`config.mk`:
```
export PLATFORM = ihp-sg13g2
export DESIGN_NAME = relay_link_arbiter
export DESIGN_NICKNAME = d
export VERILOG_FILES = /design/src/rtl/relay_link_arbiter_pkg.sv /design/src/rtl/relay_link_arbiter_bit_tick.sv /design/src/rtl/relay_link_arbiter.sv
export SDC_FILE = /design/constraint.sdc
export NUM_CORES = 1
export LEC_CHECK = 0
export BUFFER_PORTS_ARGS = -buffer_cell sg13g2_buf_2
export CAP_MARGIN = 20
export CORE_MARGIN = 20
export CORE_UTILIZATION = 39
export DETAILED_ROUTE_END_ITERATION = 8
export SETUP_SLACK_MARGIN = 0.3
export SLEW_MARGIN = 20
export SYNTH_ARGS = -nofsm -noshare
export SYNTH_HDL_FRONTEND = slang
export SYNTH_HIERARCHICAL = 1
export SYNTH_SLANG_ARGS = --single-unit
```
`constraint.sdc`:
```
create_clock -name clk -period 3 [get_ports clk]
set_clock_uncertainty 0.2 [all_clocks]
set_input_delay 0.15 -clock clk [delete_from_list [all_inputs] [get_ports clk]]
set_output_delay 0.15 -clock clk [all_outputs]
set_load 0.01 [all_outputs]
```
`src/rtl/relay_link_arbiter_pkg.sv`:
```
// Shared definitions for the relay link: hi_simulate mode codes, link_state
// encodings and the listen/modulate mod_type pair for each relay mode.
package relay_link_arbiter_pkg;

  localparam logic [2:0] MODE_SNIFFER     = 3'b000;
  localparam logic [2:0] MODE_FAKE_READER = 3'b101;
  localparam logic [2:0] MODE_FAKE_TAG    = 3'b110;

  localparam logic [2:0] READER_LISTEN = 3'b011;
  localparam logic [2:0] READER_MOD    = 3'b100;
  localparam logic [2:0] TAG_LISTEN    = 3'b001;
  localparam logic [2:0] TAG_MOD       = 3'b010;

  typedef enum logic [1:0] {
    LINK_IDLE  = 2'b00,
    LINK_RX    = 2'b01,
    LINK_TX    = 2'b10,
    LINK_GUARD = 2'b11
  } link_state_t;

  function automatic logic mode_enabled(input logic [2:0] mode);
    return (mode == MODE_FAKE_READER) || (mode == MODE_FAKE_TAG);
  endfunction

  function automatic logic [2:0] listen_code(input logic [2:0] mode);
    case (mode)
      MODE_FAKE_READER: return READER_LISTEN;
      MODE_FAKE_TAG:    return TAG_LISTEN;
      default:          return 3'b000;
    endcase
  endfunction

  function automatic logic [2:0] mod_code(input logic [2:0] mode);
    case (mode)
      MODE_FAKE_READER: return READER_MOD;
      MODE_FAKE_TAG:    return TAG_MOD;
      default:          return 3'b000;
    endcase
  endfunction

endpackage

```
`src/rtl/relay_link_arbiter_bit_tick.sv`:
```
// Free-running relay bit divider: one-cycle tick every BIT_DIV clocks, first
// tick BIT_DIV-1 cycles after reset. Only reset restarts it.
module relay_link_arbiter_bit_tick #(
  parameter int BIT_DIV = 16
) (
  input  logic clk,
  input  logic reset,
  output logic tick
);

  localparam int DW = (BIT_DIV > 2) ? $clog2(BIT_DIV) : 1;
  localparam logic [DW-1:0] DIV_LAST = DW'(BIT_DIV - 1);

  logic [DW-1:0] div;

  // BIT_DIV is a power of two, so the natural wrap closes the period
  always_ff @(posedge clk) begin
    if (reset) div <= '0;
    else       div <= div + 1'b1;
  end

  assign tick = (div == DIV_LAST);

endmodule

```
`src/rtl/relay_link_arbiter.sv`:
```
// Half-duplex owner of the relay wire: chooses remote replay (RX) or local
// forwarding (TX), with idle guard, turnaround dead time and frame timeouts.
module relay_link_arbiter
  import relay_link_arbiter_pkg::*;
#(
  parameter int BIT_DIV            = 16,
  parameter int GUARD_BITS         = 8,
  parameter int TURNAROUND_BITS    = 4,
  parameter int FRAME_TIMEOUT_BITS = 1024
) (
  input  logic       clk,
  input  logic       reset,
  input  logic [2:0] hi_simulate_mod_type,
  input  logic       rx_sof,
  input  logic       rx_eof,
  input  logic       local_activity,
  output logic [2:0] mod_type,
  output logic       tx_enable,
  output logic [1:0] link_state,
  output logic       timeout_err,
  output logic       collision_err,
  output logic [7:0] frame_count
);

  localparam int CW = $clog2(FRAME_TIMEOUT_BITS) + 1;
  localparam logic [CW-1:0] TIMEOUT_LAST = CW'(FRAME_TIMEOUT_BITS - 1);
  localparam logic [CW-1:0] GUARD_LAST   = CW'(GUARD_BITS - 1);
  localparam logic [CW-1:0] TURN_LAST    = CW'(TURNAROUND_BITS - 1);

  function automatic logic [CW-1:0] sat_inc(input logic [CW-1:0] v);
    return (&v) ? v : v + 1'b1;
  endfunction

  link_state_t   state, state_nxt;
  logic [2:0]    mode_prev;
  logic [CW-1:0] tick_cnt, idle_cnt;
  logic          fresh;
  logic          tick, tick_cnt_en;
  logic          mode_change, enabled;
  logic          frame_done, timeout_hit, collision;

  relay_link_arbiter_bit_tick #(.BIT_DIV(BIT_DIV)) u_bit_tick (
    .clk   (clk),
    .reset (reset),
    .tick  (tick)
  );

  assign mode_change = (hi_simulate_mod_type != mode_prev);
  assign enabled     = mode_enabled(hi_simulate_mod_type);
  // a tick landing in the first cycle of a state does not count toward it
  assign tick_cnt_en = tick && !fresh;

  always_comb begin
    state_nxt   = state;
    frame_done  = 1'b0;
    timeout_hit = 1'b0;
    collision   = 1'b0;
    if (mode_change || !enabled) begin
      state_nxt = LINK_IDLE;
    end else begin
      case (state)
        LINK_IDLE: begin
          if (rx_sof)              state_nxt = LINK_RX;
          else if (local_activity) state_nxt = LINK_TX;
        end
        LINK_RX: begin
          if (rx_eof) begin
            state_nxt  = LINK_GUARD;
            frame_done = 1'b1;
          end else if (tick_cnt_en && tick_cnt == TIMEOUT_LAST) begin
            state_nxt   = LINK_GUARD;
            timeout_hit = 1'b1;
          end
        end
        LINK_TX: begin
          collision = rx_sof;
          if (tick_cnt_en && tick_cnt == TIMEOUT_LAST) begin
            state_nxt   = LINK_GUARD;
            timeout_hit = 1'b1;
          end else if (tick_cnt_en && !local_activity && idle_cnt == GUARD_LAST) begin
            state_nxt = LINK_GUARD;
          end
        end
        LINK_GUARD: begin
          if (rx_sof)                                      state_nxt = LINK_RX;
          else if (tick_cnt_en && tick_cnt == TURN_LAST)   state_nxt = LINK_IDLE;
        end
        default: state_nxt = LINK_IDLE;
      endcase
    end
  end

  always_ff @(posedge clk) begin
    mode_prev <= hi_simulate_mod_type;
    if (reset) begin
      state         <= LINK_IDLE;
      tick_cnt      <= '0;
      idle_cnt      <= '0;
      fresh         <= 1'b1;
      mod_type      <= 3'b000;
      tx_enable     <= 1'b0;
      timeout_err   <= 1'b0;
      collision_err <= 1'b0;
      frame_count   <= 8'd0;
    end else begin
      state     <= state_nxt;
      mod_type  <= (state_nxt == LINK_RX) ? mod_code(hi_simulate_mod_type)
                                          : listen_code(hi_simulate_mod_type);
      tx_enable <= (state_nxt == LINK_TX);
      if ((state_nxt != state) || mode_change) begin
        tick_cnt <= '0;
        idle_cnt <= '0;
        fresh    <= 1'b1;
      end else begin
        fresh <= 1'b0;
        if (tick_cnt_en) begin
          tick_cnt <= sat_inc(tick_cnt);
          idle_cnt <= local_activity ? '0 : sat_inc(idle_cnt);
        end
      end
      if (mode_change) begin
        frame_count   <= 8'd0;
        timeout_err   <= 1'b0;
        collision_err <= 1'b0;
      end else begin
        if (frame_done)  frame_count   <= frame_count + 1'b1;
        if (timeout_hit) timeout_err   <= 1'b1;
        if (collision)   collision_err <= 1'b1;
      end
    end
  end

  assign link_state = state;

endmodule

```
# Word level (Yosys, flattened, before mapping)
# Index checks and enable logic that the tools add are counted.
# word_totals
ff_bits	46
input_bits	8
out_inout_bits	16
wordCells	73
# op_classes
add_sub_neg	4
n_eq_ne	14
muxes	25
bitwise	1
reduce_logical	18
# ops
cell	count
$add 11x1->11 const B	2
$mux 11	2
$reduce_and 11->1	2
$mux 2	9
$eq 11x10->1 const B	1
$eq 11x2->1 const B	1
$eq 11x3->1 const B	1
$mux 1	9
$add 8x1->8 const B	1
$pmux 2 s4	1
$eq 2x2->1 const B	3
$eq 3x3->1 const B	2
$pmux 3 s2	1
$logic_and 1x1->1	5
$add 4x1->4 const B	1
$eq 2x1->1 const B	2
$eq 4x4->1 const B	1
$pmux 2 s2	1
$reduce_and 2->1	2
$reduce_or 2->1	2
$logic_not 1->1	3
$logic_or 1x1->1	3
$mux 3	1
$ne 3x3->1	1
other kinds (5)	5

# Depth between registers and ports, before layout
# logic_depth
word_depth	11
mapped_depth	11
mapped_depth_nobuf	8

# Modules after synthesis
# Netlist, hierarchy kept.
# by_module_without_submodules
module	instances	cells_each	area_per_inst_um2
relay_link_arbiter	1	251	4260.1
relay_link_arbiter_bit_tick	1	16	304.8

# Least setup slack after synthesis
# No wires, ideal clock.
# synth_timing
path_type	register -> register
start	reg u_bit_tick.div[0]
end	reg idle_cnt[10]
setup_ns	0.127
arrival_time_ns	1.404
setup_slack_ns	1.270
stages_incl_launch_ff	12
n_path_buf	3
synth_period_minus_slack_ns	1.730
cell_sequence	dfrbpq_1 -> nand3_1 -> nor2_1 -> nand2b_1 -> buf_2 -> nor4_2 -> a221oi_1 -> mux2_1 -> nand4_1 -> buf_8 -> buf_16 -> nor3_2
# synth_between
elab_chain_cells	11
elab_cells_between_ends	18
classes_between	2 x eq/ne; 8 x mux; 8 x reduce/logical
# synth_rtl
item	line_no	rtl
start: declaration	relay_link_arbiter_bit_tick.sv:14	logic [DW-1:0] div;
start signal: assignment	relay_link_arbiter_bit_tick.sv:19	else div <= div + 1'b1;
$eq 4x4->1 (*)	relay_link_arbiter_bit_tick.sv:22	assign tick = (div == DIV_LAST);
via tick	relay_link_arbiter.sv:38	logic tick, tick_cnt_en;
$logic_and 1x1->1 (*)	relay_link_arbiter.sv:51	assign tick_cnt_en = tick && !fresh;
$logic_and 1x1->1 (2 in series)	relay_link_arbiter.sv:80	end else if (tick_cnt_en && !local_activity && idle_cnt == GUARD_LAST) begin
$mux 2	relay_link_arbiter.sv:80	
$mux 2	relay_link_arbiter.sv:77	if (tick_cnt_en && tick_cnt == TIMEOUT_LAST) begin
$pmux 2 s4	relay_link_arbiter.sv:61	case (state)
$mux 2	relay_link_arbiter.sv:58	if (mode_change || !enabled) begin
$ne 2x2->1	relay_link_arbiter.sv:110	if ((state_nxt != state) || mode_change) begin
$logic_or 1x1->1	relay_link_arbiter.sv:110	
$reduce_or 2->1 (no line)	n/a	
end signal: assignment	relay_link_arbiter.sv:118	idle_cnt <= local_activity ? '0 : sat_inc(idle_cnt);
end: declaration	relay_link_arbiter.sv:36	logic [CW-1:0] tick_cnt, idle_cnt;
# The timed path passes the listed nets; every way through them passes the cells marked *.
# A chain may end at the register's enable or synchronous reset.

# Final worst setup path
# layout_timing
start	in hi_simulate_mod_type[0]
end	reg idle_cnt[8]
# layout_between
elab_chain_cells	8
elab_cells_between_ends	10
classes_between	4 x eq/ne; 1 x mux; 5 x reduce/logical
# layout_rtl
item	line_no	rtl
start: declaration	relay_link_arbiter.sv:13	input logic [2:0] hi_simulate_mod_type,
$eq 3x3->1	relay_link_arbiter_pkg.sv:22	return (mode == MODE_FAKE_READER) || (mode == MODE_FAKE_TAG);
$logic_or 1x1->1	relay_link_arbiter_pkg.sv:22	
$logic_not 1->1	relay_link_arbiter.sv:58	
$logic_or 1x1->1	relay_link_arbiter.sv:58	
$mux 2	relay_link_arbiter.sv:58	
$ne 2x2->1	relay_link_arbiter.sv:110	
$logic_or 1x1->1 (*)	relay_link_arbiter.sv:110	
$reduce_or 2->1 (no line) (*)	n/a	
# Mark *: on every way between the ends. The rest lies on a longest branch, timed or not.

==> run_results.csv <==
group,metric,value,unit
status,status,"completed",
clock_network,cts_buffers,9,
critical_path,crit_path_cell_trace,"dlygate4sd3_1 -> buf_2 -> nor2b_1 -> a22oi_1 -> or3_1 -> o21ai_1 -> nand4_1 -> buf_2 -> nor3_1",
drt,highest_layer,"Metal4",
logic_synthesis,synthSimpleGateAreaFrac,30.1,%
critical_path,cp_max_fo,8,
clock_network,cts-resized-gates,0,
logic_synthesis,synth_seq_area_share,49.4,%
critical_path,max_stage_delay,450,ps
sta,drv_slew,0,
logic_synthesis,yosysUniqueCellTypes,34,
sta,max_freq,454,MHz
critical_path,cp_common_cell,"buf_2",
clock_network,clockBufferDepth,2,
logic_synthesis,ys_ff_latch,46,
logic_synthesis,synth_compound_area_share,7.91,%
logic_synthesis,synth_comb_area_leader,"simple AND/OR/NAND/NOR gates",
layout,drive_above_1_share,16.1,%
drt,drc,0,
sta,drv_fanout,0,
die,die_x,148,um
global_route,grtUsageTotal,4.66,%
worst_hold_path,hold-path-cell-count,3,
critical_path,crit_slowest_cell,"nand4_1",
pwr,max-vdd-ir-drop,1.35,mV
global_route,grt_max_degree,9,
sta,period_minus_slack,2200,ps
pwr,leakagePower,378,nW
layout,final_cell_mix,"dfrbpq_1 (46), tiehi (46), nor2_1 (28)",
drt,vias_per_cell,5.59,
die,io_pins,24,
sta,setup_violations,0,
clock_network,holdBufCountCts,3,
sta,hold_viol,0,
clock_network,clk_pin_slew_worst_paths,50,ps
drt,ant_nets,0,
critical_path,cp-start-kind,"primary input",
die,start_util,41.4,%
logic_synthesis,postSynthCellCount,267,
logic_synthesis,synthXorXnorAreaFrac,6.68,%
critical_path,crit_family,"simple AND/OR/NAND/NOR gates",
logic_synthesis,syn_area,4570,um2
global_route,grt_overflow,0,
sta,period_share,73.4,%
worst_hold_path,holdCritPathClass,"in2reg",
sta,tightest_slew,522,ps
job,cap_violations,0,
layout,syn_to_final_growth,13.6,%
clock_network,clk_latency,230,ps
critical_path,crit_arrival,2100,ps
global_route,grt_pass1_vias,1990,
drt,wire_per_inst,20.3,um
clock_network,htree_num_levels,3,
drt,drt_iter0_drc,81,
critical_path,crit_type,"in2reg",
die,coreArea,11000,um2
die,num_rows,27,
layout,final_nets,355,
logic_synthesis,synthMuxAreaShare,0.795,%
placed_design,dp_hpwl,5.36,mm
placed_design,port-buffer-count,23,
clock_network,clkSinkCount,46,
critical_path,reg2reg_depth,7,
die,n_tap_cell,0,
layout,n_antenna_cell,0,
critical_path,worstPathRequired,2900,ps
global_route,antenna_found_initial,0,
clock_network,cts_tree,"built",
logic_synthesis,yosysWarnings,4,
die,die_area,22000,um2
drt,postRouteWirelength,7.04,mm
sta,slew_headroom,79.2,%
die,fp.dieH,148,um
clock_network,root_buffer,"buf_4",
drt,route.metal3.wl,3.05,mm
critical_path,cp-end-kind,"register",
sta,rsz0062_at_grt,"no",
placed_design,gp_congestion,0.485,
drt,wl_metal2,3.89,mm
pwr,power.total,0.00112,W
clock_network,cts_setup_buffers,0,
drt,drt_pass1_iterations,4,
critical_path,crit_buf_inv,3,
critical_path,cp.depth,9,
drt,num_vias,1940,
pwr,powerDensity,216,nW/um2
drt,routed-wl-metal4,102,um
global_route,grt_pass1_wl,11.6,mm
sta,fin_tns_setup,0,ps
logic_synthesis,syn_avg_cell_area,17.1,um2
[cell usage after synthesis (all sizes together)]
library cell   n  area [um2]
mux2           2        36.3
a21o           2        25.4
inv           10        54.4
nor4          10         131
or3            7        88.9
a22oi          2        21.7
nand3b         1        12.7
a21oi         15         158
nor2b         12         116
or2            4        36.3
nor2          37         301
xnor2          8         116
and2           6        54.4
dfrbpq        46        2250
tiehi          2        14.5
nand3         11        99.8
buf           10         167
nand4          7        76.2
o21ai         14         127
and3           4        50.8
nand2         15         109
nand2b         6        54.4
or4            3        43.5
xor2          13         189
a221oi         2        29.0
nor3          18         200
[area by class of cell]
type,instances,area [um2]
inverters,10,54.4
repair buffers,35,327
multi-input cells,199,2080
fillers,670,5840
clock inverters,2,10.9
flip-flops and latches,46,2250
tie cells,46,334
clock buffers,9,131
[state kept, by name (all words and copies together), names as in the netlist, 2 cells and up]
register        cells
idle_cnt           11
tick_cnt           11
frame_count         8
u_bit_tick/div      4
mod_type            3
mode_prev           3
link_state          2
[worst paths after layout]
path / endpoint / start / slack (ps)
min reg2reg: timeout_err / timeout_err / 100
max: idle_cnt[8] / hi_simulate_mod_type[0] / 800
max reg2reg: idle_cnt[8] / tick_cnt[6] / 810
min: collision_err / reset / 6
[through the flow]
| stage | worst slack (ps) | utilization [%] | area [um2] | hold WS, ps | std cells |
|---|---|---|---|---|---|
| global placement | 888 | 45.3 | 5000 | 68.4 | 333 |
| floorplan | 1270 | - | 4880 | -17.8 | 311 |
| finish | 798 | 47.0 | 5190 | 5.93 | 347 |
| global route | 621 | 47.0 | 5190 | 10.5 | 347 |
| CTS | 767 | 47.0 | 5190 | 0.685 | 347 |
| detailed placement | 790 | 45.3 | 5000 | 68.9 | 333 |
[power by group]
part           total (W)  switching, W  internal [W]
combinational  0.0000382     0.0000238     0.0000143
sequential      0.000834    0.00000292      0.000831
clock           0.000246      0.000133      0.000112
total            0.00112      0.000160      0.000958
[cell families (layout without fill, tap and decap cells)]
group / after synthesis / in the layout
AND/OR/NAND/NOR: 141 / 141
flip-flops: 46 / 46
AO/OA/AOI/OAI: 35 / 35
XOR/XNOR: 21 / 21
buffers and inverters: 20 / 56
other: 2 / 46
multiplexers: 2 / 2
[layer usage]
metal	up-vias	GRT usage (%)
Metal1	1069	-
Metal2	847	11.6
Metal3	24	7.51
Metal4	0	0
Metal5	-	0
[worst reg2reg max path, stage by stage (launching register included)]
cell and delay (ps):
dfrbpq_1 230, nand4_1 260, nor4_2 270, a221oi_1 160, mux2_1 160, nand4_1 410
buf_2 260, nor3_1 110
(Power assumes the default switching activity.)
